`src/rtl/weighted_sum_n.sv`:
```
// weighted_sum_n: Horner-evaluated weighted sum of N_CH signed fixed-point samples, one step per cycle.
// Define WEIGHTED_SUM_SAT_EN to clamp products and sums (sticky out_sat); otherwise results wrap.
module weighted_sum_n #(
  parameter int N_CH   = 4,
  parameter int DATA_W = 16,
  parameter int FRAC_W = 14
) (
  input  logic                   clk,
  input  logic                   rst_n,
  input  logic                   in_valid,
  output logic                   in_ready,
  input  logic [N_CH*DATA_W-1:0] data_in,
  input  logic [DATA_W-1:0]      mu_in,
  output logic                   out_valid,
  input  logic                   out_ready,
  output logic [DATA_W-1:0]      data_out,
  output logic                   out_sat
);

  localparam logic [1:0] IDLE = 2'd0;
  localparam logic [1:0] CALC = 2'd1;
  localparam logic [1:0] DONE = 2'd2;

  localparam int IDX_W = (N_CH > 1) ? $clog2(N_CH) : 1;
  localparam logic [IDX_W-1:0] LAST_IDX = IDX_W'(N_CH - 1);

  logic [1:0]                 state, state_nxt;
  logic [N_CH*DATA_W-1:0]     data_r;
  logic signed [DATA_W-1:0]   mu_r;
  logic signed [DATA_W-1:0]   acc, acc_nxt;
  logic [IDX_W-1:0]           idx, idx_nxt;
  logic signed [DATA_W-1:0]   sample;
  logic signed [2*DATA_W-1:0] acc_ext, mu_ext, prod;
  logic signed [DATA_W-1:0]   prod_trunc, prod_red, step_val;
  logic signed [DATA_W:0]     sum;
  logic                       accept;
  logic                       unused_bits;

  assign in_ready  = (state == IDLE);
  assign out_valid = (state == DONE);
  assign accept    = in_ready & in_valid;

  // NOTE: combinational blocks use blocking '=' and give every output a default first, so no latch is inferred.
  always_comb begin
    sample = '0;
    for (int k = 0; k < N_CH; k++) begin
      if (idx == IDX_W'(k)) sample = data_r[k*DATA_W +: DATA_W];
    end
  end

  // Full-width signed product; the Q-format result is the DATA_W-bit window above FRAC_W.
  assign acc_ext    = {{DATA_W{acc[DATA_W-1]}}, acc};
  assign mu_ext     = {{DATA_W{mu_r[DATA_W-1]}}, mu_r};
  assign prod       = acc_ext * mu_ext;
  assign prod_trunc = prod[FRAC_W+DATA_W-1:FRAC_W];
  assign sum        = {prod_red[DATA_W-1], prod_red} + {sample[DATA_W-1], sample};

`ifdef WEIGHTED_SUM_SAT_EN
  localparam int HI_W = DATA_W - FRAC_W + 1;
  localparam logic signed [DATA_W-1:0] MAX_VAL = {1'b0, {(DATA_W-1){1'b1}}};
  localparam logic signed [DATA_W-1:0] MIN_VAL = {1'b1, {(DATA_W-1){1'b0}}};

  logic [HI_W-1:0] prod_hi;
  logic            prod_ovf, sum_ovf, step_sat;
  logic            sat_r, sat_nxt;

  // The product fits DATA_W only if every bit from the window's sign bit upward agrees.
  assign prod_hi     = prod[2*DATA_W-1 -: HI_W];
  assign prod_ovf    = ~((&prod_hi) | ~(|prod_hi));
  assign prod_red    = prod_ovf ? (prod[2*DATA_W-1] ? MIN_VAL : MAX_VAL) : prod_trunc;
  assign sum_ovf     = sum[DATA_W] ^ sum[DATA_W-1];
  assign step_val    = sum_ovf ? (sum[DATA_W] ? MIN_VAL : MAX_VAL) : sum[DATA_W-1:0];
  assign step_sat    = prod_ovf | sum_ovf;
  assign unused_bits = ^prod[FRAC_W-1:0];

  always_comb begin
    sat_nxt = sat_r;
    if (accept)              sat_nxt = 1'b0;
    else if (state == CALC)  sat_nxt = sat_r | step_sat;
  end

  always_ff @(posedge clk or negedge rst_n) begin
    if (!rst_n) begin
      sat_r   <= 1'b0;
      out_sat <= 1'b0;
    end else begin
      sat_r <= sat_nxt;
      if (state_nxt == DONE) out_sat <= sat_nxt;
    end
  end
`else
  assign prod_red    = prod_trunc;
  assign step_val    = sum[DATA_W-1:0];
  assign out_sat     = 1'b0;
  assign unused_bits = ^{prod[2*DATA_W-1:FRAC_W+DATA_W], prod[FRAC_W-1:0], sum[DATA_W]};
`endif

  always_comb begin
    state_nxt = state;
    acc_nxt   = acc;
    idx_nxt   = idx;
    case (state)
      IDLE: begin
        if (in_valid) begin
          acc_nxt   = data_in[DATA_W-1:0];
          idx_nxt   = IDX_W'(1);
          state_nxt = (N_CH == 1) ? DONE : CALC;
        end
      end
      CALC: begin
        acc_nxt = step_val;
        idx_nxt = idx + IDX_W'(1);
        if (idx == LAST_IDX) state_nxt = DONE;
      end
      DONE: begin
        if (out_ready) state_nxt = IDLE;
      end
      default: state_nxt = IDLE;
    endcase
  end

  // NOTE: sequential state uses non-blocking '<=' so every flop samples pre-edge values.
  always_ff @(posedge clk or negedge rst_n) begin
    if (!rst_n) begin
      state    <= IDLE;
      acc      <= '0;
      idx      <= '0;
      // NOTE: the operand registers are reset as well; they are few flops and keep the idle datapath free of X.
      data_r   <= '0;
      mu_r     <= '0;
      data_out <= '0;
    end else begin
      state <= state_nxt;
      acc   <= acc_nxt;
      idx   <= idx_nxt;
      if (accept) begin
        data_r <= data_in;
        mu_r   <= mu_in;
      end
      // data_out only moves on entry to DONE, so it holds its last value everywhere else.
      if (state_nxt == DONE) data_out <= acc_nxt;
    end
  end

endmodule

```
`config.mk`:
```
export PLATFORM = ihp-sg13g2
export DESIGN_NAME = weighted_sum_n
export DESIGN_NICKNAME = d
export VERILOG_FILES = /design/src/rtl/weighted_sum_n.sv
export SDC_FILE = /design/constraint.sdc
export NUM_CORES = 1
export LEC_CHECK = 0
export ABC_AREA = 1
export BUFFER_PORTS_ARGS = -buffer_cell sg13g2_buf_1
export CORE_MARGIN = 20
export CORE_UTILIZATION = 45
export CTS_CLUSTER_SIZE = 5
export DETAILED_ROUTE_END_ITERATION = 7
export GPL_ROUTABILITY_DRIVEN = 0
export PLACE_DENSITY = 0.58
export SYNTH_ARGS = -nofsm -noshare
export SYNTH_HDL_FRONTEND = slang
export SYNTH_SLANG_ARGS = --single-unit
export TNS_END_PERCENT = 30
```
`constraint.sdc`:
```
create_clock -name clk -period 5.6 [get_ports clk]
set_input_delay 0.56 -clock clk [delete_from_list [all_inputs] [get_ports clk]]
set_output_delay 0.56 -clock clk [all_outputs]
set_load 0.05 [all_outputs]
```
==> summary.txt, run 1 <==
Die
  – Initial Util: 45.92%
  – Num rows: 66
  – Top-level I/O count: a little over 100
  – Core box area: about 0.063 mm^2
  – Chip width: 294.2 um
  – Die area: 0.08658 mm^2
  – Tap cells: 0
  – Die Span Y: slightly below 300 um

Synth
  – Xor and xnor area share after synthesis: between 20% and 30%
  – FF+latch count, synth: between 100 and 150
  – Mean Syn Cell Area: ~12 um^2
  – Synthesis Warnings: 1
  – Yosys cell types: 36
  – Mux contribution to synthesized area: 5.115%
  – Mapped cell area: 0.02909 mm^2
  – Cell count after synthesis: between 2000 and 2500
  – Area leader, netlist: dfrbpq_1
  – Compound-Gate Fraction of Synth Area: between 10% and 20%
  – Sequential share of the synthesized area: 19.54%
  – Largest family of logic cells by synthesized area: simple AND/OR/NAND/NOR gates
  – Synth top area share: 19.54%
  – Synthesized Nets: 2500
  – Top post-synthesis cells by area: dfrbpq_1, xnor2_1, nand2_1
  – Post-synthesis simple-gate area fraction: 29.92%

Critical path
  – Reg2reg path depth: a little under 50
  – Worst Setup EP: data_out[15]$_DFFE_PN0P_
  – Critical Path AT: a little over 5 ns
  – Setup slack, reg-to-reg: around 0.69 ns
  – Critical path class: flip-flop to flip-flop
  – CP startpoint kind: flip-flop
  – Crit path max fanout: 7
  – Crit Reg-Reg Endpoint: data_out[15]$_DFFE_PN0P_
  – CP required: roughly 5.9 ns
  – Worst Setup SP: acc[2]$_DFF_PN0_
  – Reg2reg start: acc[2]$_DFF_PN0_
  – Max incr delay on CP: between 0.2 and 0.3 ns
  – Setup crit end kind: flip-flop
  – Slowest stage cell, crit path: dfrbpq_1
  – CP most frequent cell: nand2_1

STA
  – Post-layout min period: 4.906 ns
  – Hold Fails Final Rpt: 0
  – Post-Route Setup TNS: 0 ns
  – Worst Skew: approximately 0.016 ns
  – RSZ-0062 raised after global routing: no
  – Actual slew at the worst max-slew pin: about 0.40 ns
  – Max-slew violations: 0
  – Final setup vio count: 0
  – Rel. slew slack: approximately 84%
  – Final period util: between 80% and 90%
  – Max Freq: between 200 and 250 MHz
  – Pins over their fanout limit: 1

GRT
  – Remaining Overflow, GRT: 0
  – Vias in the first global route: about 15000
  – Initial antenna violation count: 0
  – Largest net degree at the start of global routing: 17
  – Total Routing Usage GR: a little under a tenth
  – Global-route wire length before repair: around 95000 um

Drt
  – # DRC: 0
  – Drt first pass iters: 4
  – Average vias per placed instance: approximately 5.7
  – Vias: ~15000
  – Wire per inst: roughly 23 um
  – Final wirelength: roughly 60000 um
  – Initial DRC Count: 610
  – Post-route ant nets: 0

Clocking
  – Clock tree buffer depth: 3
  – Cts bufs inserted: 49
  – Clock Tree Root: buf_8
  – CTS Hold Bufs: 0
  – Post CTS Setup Buffer Count: 0
  – Post_cts resized: 0
  – Worst-skew pair later-pin latency: 0.38 ns
  – Clk slew on worst S/H paths: roughly 0.03 ns
  – Clk sink count: ~120
  – CTS tree: done
  – H-tree Lvls: 5

Finish
  – Layout area overhead: 5.358%
  – Antenna cells: 0
  – # nets final: 2662
  – Share of cells above drive strength 1: between 5 and 6%

Run status
  – Status: finished with violations
  – Failing checks: max-fanout violations

Place
  – PortBufs: between 100 and 150
  – Post-DP HPWL: a little over 50000 um

Job
  – Maxcap violations: 0

Worst hold path
  – Hold Path Class: flip-flop to flip-flop
## placed cells by master, fill, tap and decap left out
master	n
buf_1	220
nand2_2	66
a21oi_1	157
dfrbpq_1	116
a221oi_1	4
buf_8	33
buf_16	16
mux2_1	82
a22oi_1	44
and3_1	2
inv_8	1
a21oi_2	2
and2_1	56
or2_2	1
or2_1	5
nor2b_1	69
nor2b_2	2
a21o_1	54
nand3_1	110
tielo	1
inv_4	1
inv_1	227
nor2_2	4
xnor2_1	282
nand2b_2	8
nand3b_1	6
o21ai_1	69
xor2_1	204
nand2_1	497
nand2b_1	66
inv_2	6
nor3_1	11
nor2_1	166
## critical path, delay by kind of cell, from the launching register on
family | cells | cell delay, ns
AND/OR/NAND/NOR | 39 | 3.02
AO/OA/AOI/OAI | 5 | 0.79
XOR/XNOR | 3 | 0.42
flip-flops | 1 | 0.28
buffers and inverters | 2 | 0.28
## cells by family (layout without fill, tap and decap cells)
| logic type | count (synthesis) | count (layout) |
|---|---|---|
| AOI/OAI and AO/OA | 330 | 330 |
| xor gates and xnor gates | 486 | 486 |
| buffers and inverters | 332 | 504 |
| DFF | 116 | 116 |
| muxes | 82 | 82 |
| other | 1 | 1 |
| and+or+nand+nor | 1069 | 1069 |
## registers in the layout, summed over array words and instances, names as in the netlist
register	cells
idx	2
state	2
data_r	64
mu_r	16
acc	16
data_out	16
## cell type report
class | instances | area, um^2
Inverter | 223 | 1243
Tie cell | 1 | 7.258
Timing Repair Buffer | 220 | 1597
Fill cell | 3990 | 32700
Sequential cell | 116 | 5683
Clock inverter | 12 | 65.32
Multi-Input combinational cell | 1967 | 20550
Clock buffer | 49 | 1504
## worst min-delay path by stage
| stage | start | to | slack (ns) | cells after the start |
|---|---|---|---|---|
| after floorplan | data_r[0]$_DFFE_PN0P_ | data_r[0]$_DFFE_PN0P_ | 0.28 | 2 |
| after global placement | data_out[14]$_DFFE_PN0P_ | data_out[14]$_DFFE_PN0P_ | 0.28 | 2 |
| after detailed placement | data_out[15]$_DFFE_PN0P_ | data_out[15]$_DFFE_PN0P_ | 0.29 | 2 |
| after CTS | data_r[12]$_DFFE_PN0P_ | data_r[12]$_DFFE_PN0P_ | 0.30 | 2 |
| after global routing | data_in[38] | data_r[38]$_DFFE_PN0P_ | 0.32 | 2 |
| final | data_out[14]$_DFFE_PN0P_ | data_out[14]$_DFFE_PN0P_ | 0.30 | 2 |
## layer usage
| metal | routed length (um) | global-route usage, % | up-vias |
|---|---|---|---|
| Metal5 | 24 | 0 | - |
| Metal4 | 1742 | 0.2141 | 4 |
| Metal3 | 24600 | 13.98 | 238 |
| Metal2 | 33870 | 23.58 | 6557 |
| Metal1 | - | - | 8014 |
## metrics by stage
stage	cells	worst slack, ns	utilization [%]	cell area [um^2]	hold WS, ns
finish	2588	0.6937	48.38	30650	0.3005
global route	2588	0.1790	48.38	30650	0.3191
global placement	2527	0.8900	45.90	29080	0.2834
CTS	2588	0.7097	48.38	30650	0.3029
detailed placement	2527	0.7647	45.90	29080	0.2930
floorplan	2416	1.699	-	29090	0.2775
## cell usage after synthesis (all sizes together)
cell type	count
nand3	110
and2	56
buf	108
or2	6
xor2	204
and3	2
o21ai	69
dfrbpq	116
dlygate4sd2	1
a21oi	159
a21o	54
xnor2	282
nor2	170
a221oi	4
nor3	11
inv	223
nor2b	71
tielo	1
mux2	82
nand2b	74
nand2	563
a22oi	44
nand3b	6
Power of run 1 is left out: the tool's default activity adds up to more than one toggle a clock period on the data nets, which glitch-free logic cannot reach.
==> inputs of run 2 (changes only) <==
--- a/config.mk
+++ b/config.mk
@@ -5,14 +5,13 @@
 export SDC_FILE = /design/constraint.sdc
 export NUM_CORES = 1
 export LEC_CHECK = 0
-export ABC_AREA = 1
 export BUFFER_PORTS_ARGS = -buffer_cell sg13g2_buf_1
 export CORE_MARGIN = 20
 export CORE_UTILIZATION = 45
 export CTS_CLUSTER_SIZE = 5
 export DETAILED_ROUTE_END_ITERATION = 7
 export GPL_ROUTABILITY_DRIVEN = 0
-export PLACE_DENSITY = 0.58
+export PLACE_DENSITY = 0.6
 export SYNTH_ARGS = -nofsm -noshare
 export SYNTH_HDL_FRONTEND = slang
 export SYNTH_SLANG_ARGS = --single-unit
==> constraint.sdc (replaced) <==
create_clock -name clk -period 4.11 [get_ports clk]
set_input_delay 0.411 -clock clk [delete_from_list [all_inputs] [get_ports clk]]
set_output_delay 0.411 -clock clk [all_outputs]
set_load 0.05 [all_outputs]
==> summary.txt, run 2 <==
Run status
  – Status: finished with violations
  – Failing checks: max-fanout violations, negative setup slack

Synth
  – Top post-synthesis cells by area: xnor2_1, dfrbpq_1, nand2_1
  – Synthesis Warnings: 1 (unchanged)
  – Yosys cell types: 38 (+5.6%)
  – Ys flop type: dfrbpq_1
  – Synth top cells by count: nand2_1, xnor2_1, o21ai_1, nor2_1, buf_1
  – Mapped cell area: 0.03501 mm^2 (+20%)
  – Mean Syn Cell Area: 12.28 um^2 (+2.0%)
  – Top-count cell post-synth: nand2_1
  – Sequential share of the synthesized area: 16.23% (-3.3 points)
  – FF+latch count, synth: 116 (unchanged)
  – Cell count after synthesis: 2850 (+18%)
  – Synthesized Nets: 2934 (+17%)
  – Synth top area share: 16.63% (-2.9 points)
  – Area leader, netlist: xnor2_1

Die
  – Core box area: 0.07682 mm^2 (+21%)
  – Top-level I/O count: 103 (unchanged)
  – Num rows: 73 (+11%)
  – Tap cells: 0 (unchanged)
  – Die area: 0.1017 mm^2 (+17%)
  – Chip width: 318.9 um (+8.4%)
  – Initial Util: 45.57% (-0.35 points)
  – Die Span Y: 318.9 um (+8.4%)

STA
  – Rel. slew slack: 78.57% (-5.6 points)
  – Max Freq: 191.6 MHz (-6.0%)
  – Max-slew violations: 0 (unchanged)
  – Actual slew at the worst max-slew pin: 0.5374 ns (+0.1396 ns)
  – Setup WS post-layout: -1.110 ns (-1.804 ns)
  – Final setup vio count: 27 (+27)
  – Post-layout min period: 5.220 ns (+0.3138 ns)
  – Pins over their fanout limit: 1 (unchanged)
  – RSZ-0062 raised after global routing: yes
  – Final period util: 127.0% (+39 points)
  – Worst Skew: 0.01776 ns (+0.001939 ns)
  – Hold Fails Final Rpt: 0 (unchanged)

Critical path
  – Worst Setup SP: mu_r[10]$_DFFE_PN0P_
  – Crit path max fanout: 6 (-1)
  – Crit Reg-Reg Endpoint: data_out[14]$_DFFE_PN0P_
  – Reg2reg path depth: 39 (-20%)
  – Reg2reg start: mu_r[10]$_DFFE_PN0P_
  – Slowest stage cell, crit path: buf_1
  – Max incr delay on CP: 0.24 ns (-0.04 ns)
  – Setup crit end kind: flip-flop
  – CP required: 4.28 ns (-1.58 ns)
  – Setup slack, reg-to-reg: -1.11 ns (-1.80 ns)
  – CP most frequent cell: xnor2_1
  – Critical Path AT: 5.39 ns (+0.22 ns)
  – Critical path class: flip-flop to flip-flop
  – Worst Setup EP: data_out[14]$_DFFE_PN0P_
  – CP startpoint kind: flip-flop

Finish
  – # nets final: 4064 (+53%)
  – Share of cells above drive strength 1: 9.348% (+3.9 points)
  – Biggest register: data_r
  – Commonest cells after routing, fill and taps aside: buf_1, nand2_1, xnor2_1
  – Antenna cells: 0 (unchanged)
  – Max reg flops: 64 (unchanged)
  – Commonest non-fill, non-tap cell in the layout: buf_1
  – Finished Core Util: 59.45% (+11 points)
  – Layout area overhead: 30.46%

Drt
  – # DRC: 0 (unchanged)
  – Vias: 23310 (+57%)
  – Post-route ant nets: 0 (unchanged)
  – Wire per inst: 23.50 um (+0.97%)
  – Initial DRC Count: 1424 (+130%)
  – Final wirelength: 93770 um (+56%)
  – Average vias per placed instance: 5.843 (+2.1%)
  – Drt first pass iters: 5 (+1)

GRT
  – Largest net degree at the start of global routing: 17 (unchanged)
  – Remaining Overflow, GRT: 0 (unchanged)
  – Initial antenna violation count: 0 (unchanged)
  – Vias in the first global route: 22110 (+49%)
  – Global-route wire length before repair: 144200 um (+51%)
  – Total Routing Usage GR: 11.67% (+2.5 points)

Place
  – PortBufs: 101 (unchanged)
  – Pre-CTS WS: -1.089 ns (-1.853 ns)
  – Post-DP HPWL: 75870 um (+50%)

Worst hold path
  – Hold Path Class: input pin to flip-flop
  – Hold Path Depth: 3 (+1)

Clocking
  – Clk sink count: 116 (unchanged)
  – H-tree Lvls: 5 (unchanged)
  – CTS Hold Bufs: 0 (unchanged)
  – Worst-skew pair later-pin latency: 0.29 ns (-0.09 ns)
  – CTS tree: done
  – Clk slew on worst S/H paths: 0.03 ns (about the same)
  – Clock Tree Root: buf_16
  – Cts bufs inserted: 49 (unchanged)
  – Clock tree buffer depth: 3 (unchanged)

Job
  – Maxcap violations: 0 (unchanged)
[run 2: logic make-up after synthesis]
logic type             after synthesis  synth area share (%)
AND/OR/NAND/NOR                   1121                 26.83
AO/OA/AOI/OAI                      619                 17.99
XOR/XNOR                           527                 21.85
buffers and inverters              337                 9.413
multiplexers                       129                 7.655
flip-flops                         116                 16.23
other                                1               0.02073
[run 2: how the worst min path moves through the flow]
| stage | startpoint | end | slack (ns) |
|---|---|---|---|
| 2_1_floorplan | data_r[16]$_DFFE_PN0P_ | data_r[16]$_DFFE_PN0P_ | 0.30 |
| 3_3_place_gp | data_out[15]$_DFFE_PN0P_ | data_out[15]$_DFFE_PN0P_ | 0.29 |
| 3_5_place_dp | data_out[15]$_DFFE_PN0P_ | data_out[15]$_DFFE_PN0P_ | 0.30 |
| 4_1_cts | data_in[53] | data_r[53]$_DFFE_PN0P_ | 0.27 |
| 5_1_grt | mu_in[5] | mu_r[5]$_DFFE_PN0P_ | 0.27 |
| 6_report | mu_in[0] | mu_r[0]$_DFFE_PN0P_ | 0.30 |
[run 2: layout make-up]
cell class	instances	area (um^2)
fillers	4352	31150
multi-input cells	2396	26360
repair buffers	1342	10910
flip-flops and latches	116	5701
clock buffers	49	2223
inverters	74	404.6
clock inverters	12	65.32
tie cells	1	7.258
[run 2: worst max-delay path, delay by kind of cell, from the launching register on]
kind	cells	cell delay [ns]
AO/OA/AOI/OAI	9	1.08
buffers and inverters	9	1.09
XOR/XNOR	10	1.49
AND/OR/NAND/NOR	9	0.92
multiplexers	2	0.32
flip-flops	1	0.22
[run 2: timing repair]
item,4_1_cts,5_1_grt
pin swaps,174,146
gates resized for setup,111,65
setup buffers,118,59
endpoints found under the setup margin,28,31
[run 2: routing by layer]
layer	vias to the layer above	wire (um)	share of wire [%]	track usage [%]
Metal5	-	54	0.058	0
Metal4	10	6337	6.8	0.6479
Metal3	978	38040	41	17.27
Metal2	10410	49330	53	30.16
Metal1	11910	-	-	-
[run 2: through the flow]
step / instance area (um^2) / hold WS [ns] / TNS (ns) / std cells
3_5_place_dp: 41480 / 0.3020 / -17.25 / 3772
5_1_grt: 45670 / 0.2653 / -29.30 / 3990
6_report: 45670 / 0.3016 / -18.49 / 3990
2_1_floorplan: 35140 / 0.2986 / -1.824 / 2850
4_1_cts: 45060 / 0.2707 / -15.78 / 3950
3_3_place_gp: 41480 / 0.2947 / -14.58 / 3772
Power of run 2 is left out for the same reason.
==> inputs of run 3 (changes only) <==
--- a/config.mk
+++ b/config.mk
@@ -12,6 +12,7 @@
 export DETAILED_ROUTE_END_ITERATION = 7
 export GPL_ROUTABILITY_DRIVEN = 0
 export PLACE_DENSITY = 0.6
+export SETUP_SLACK_MARGIN = 0.1
 export SYNTH_ARGS = -nofsm -noshare
 export SYNTH_HDL_FRONTEND = slang
 export SYNTH_SLANG_ARGS = --single-unit
==> summary.txt, run 3 (synthesis results as in run 2) <==
STA
  – Pins over their fanout limit: 1 (unchanged)
  – Final setup vio count: 28 (+3.7%)
  – Max-slew violations: 0 (unchanged)
  – Final period util: 128.2% (+1.2 points)
  – Hold Fails Final Rpt: 0 (unchanged)
  – Max Freq: 189.8 MHz (-0.91%)
  – Setup WS post-layout: -1.158 ns (-0.04802 ns)
  – Post-layout min period: 5.268 ns (+0.04802 ns)
  – Min Hold Slack: 0.2999 ns (-0.001774 ns)
  – RSZ-0062 raised after global routing: yes
  – Worst Skew: 0.01540 ns (-0.002363 ns)
  – Actual slew at the worst max-slew pin: 0.5565 ns (+0.01910 ns)
  – Rel. slew slack: 77.81% (-0.76 points)

Drt
  – Metal2 wire length: 49510 um (+0.36%)
  – Wire length on Metal3: 38210 um (+0.45%)
  – Metal4 wire length: 6489 um (+2.4%)
  – Average vias per placed instance: 5.818 (-0.42%)
  – Final wirelength: 94220 um (+0.49%)
  – # DRC: 0 (unchanged)
  – Wire per inst: 23.51 um (about the same)
  – Vias: 23310 (+0.0043%)
  – Initial DRC Count: 1400 (-1.7%)
  – Drt first pass iters: 5 (unchanged)
  – Post-route ant nets: 0 (unchanged)

Critical path
  – CP most frequent cell: o21ai_1
  – Setup slack, reg-to-reg: -1.16 ns (-0.05 ns)
  – Critical Path AT: 5.44 ns (+0.05 ns)
  – Reg2reg start: mu_r[1]$_DFFE_PN0P_
  – Buffers and inverters on the worst path: 11 (+2)
  – Worst Setup SP: mu_r[1]$_DFFE_PN0P_
  – Max incr delay on CP: 0.24 ns (about the same)
  – Setup crit end kind: flip-flop
  – Critical path class: flip-flop to flip-flop
  – Crit path max fanout: 8 (+2)
  – CP startpoint kind: flip-flop
  – Slowest stage cell, crit path: or4_1
  – CP required: 4.28 ns (about the same)
  – Top Family by Delay on Critical Path: compound AO/OA/AOI/OAI gates

Clocking
  – Clk sink count: 116 (unchanged)
  – Worst-skew pair later-pin latency: 0.29 ns (about the same)
  – CTS tree: done
  – Cts bufs inserted: 49 (unchanged)
  – Clock tree buffer depth: 3 (unchanged)
  – Clock Tree Root: buf_16
  – Clk slew on worst S/H paths: 0.02 ns (about the same)
  – CTS Hold Bufs: 0 (unchanged)
  – H-tree Lvls: 5 (unchanged)

Die
  – Core box area: 0.07682 mm^2 (unchanged)
  – Top-level I/O count: 103 (unchanged)
  – Num rows: 73 (unchanged)
  – Die area: 0.1017 mm^2 (unchanged)
  – Initial Util: 45.57% (unchanged)
  – Tap cells: 0 (unchanged)
  – Chip width: 318.9 um (unchanged)
  – Die Span Y: 318.9 um (unchanged)

Place
  – Post-DP HPWL: 75870 um (unchanged)
  – PortBufs: 101 (unchanged)

Finish
  – Commonest non-fill, non-tap cell in the layout: buf_1
  – Share of cells above drive strength 1: 9.059% (-0.29 points)
  – Antenna cells: 0 (unchanged)
  – Commonest cells after routing, fill and taps aside: buf_1, nand2_1, xnor2_1
  – Biggest register: data_r
  – Max reg flops: 64 (unchanged)
  – # nets final: 4081 (+0.42%)
  – Layout area overhead: 30.66%

GRT
  – Total Routing Usage GR: 11.67% (about the same)
  – Largest net degree at the start of global routing: 17 (unchanged)
  – Initial antenna violation count: 0 (unchanged)
  – Global-route wire length before repair: 144200 um (about the same)
  – Remaining Overflow, GRT: 0 (unchanged)
  – Vias in the first global route: 22110 (+0.0045%)

Worst hold path
  – Hold wc startpoint: mu_in[0]
  – Hold Path Class: input pin to flip-flop

Run status
  – Failing checks: max-fanout violations, negative setup slack
  – Status: finished with violations

Job
  – Maxcap violations: 0 (unchanged)
## run 3: tightest hold or removal path: stages
cell and delay, ns:
buf_1 0.06, nand2_1 0.04, o21ai_1 0.04
## run 3: repair_timing
item                       CTS  global route
setup endpoints to repair   29            32
gates resized for setup    112            51
setup buffers              118            56
pin swaps                  174           143
## run 3: worst paths after layout
path                                             to  cells past startpoint
max                        data_out[14]$_DFFE_PN0P_                     42
min reg2reg                data_out[15]$_DFFE_PN0P_                      2
min                             mu_r[0]$_DFFE_PN0P_                      3
max in group asynchronous   data_out[0]$_DFFE_PN0P_                      5
max reg2reg                data_out[14]$_DFFE_PN0P_                     42
min in group asynchronous    data_r[23]$_DFFE_PN0P_                      2
## run 3: layer usage
metal	up-vias	GRT usage [%]	part of all wire, %
Metal5	-	0	0.0074
Metal4	4	0.6479	6.9
Metal3	932	17.27	41
Metal2	10430	30.16	53
Metal1	11950	-	-
## run 3: final cells by class
| type | count | area (um^2) |
|---|---|---|
| inverter | 74 | 404.6 |
| clock buffer | 49 | 2223 |
| tie | 1 | 7.258 |
| timing repair buffer | 1359 | 11020 |
| multi-input combinational | 2396 | 26330 |
| clock inverter | 12 | 65.32 |
| sequential | 116 | 5701 |
| fill | 4361 | 31080 |
## run 3: metrics by stage
step                      TNS (ns)  cell area [um^2]  utilization (%)  setup slack [ns]  instances
final                       -22.65             45740            59.54            -1.158       4007
after global routing        -34.08             45740            59.54            -1.527       4007
after CTS                   -15.78             45070            58.67           -0.8924       3951
after detailed placement    -17.25             41480            53.99            -1.089       3772
after global placement      -14.58             41480            53.99           -0.9833       3772
after floorplan             -1.824             35140                -           -0.3268       2850
Power of run 3 is left out for the same reason.
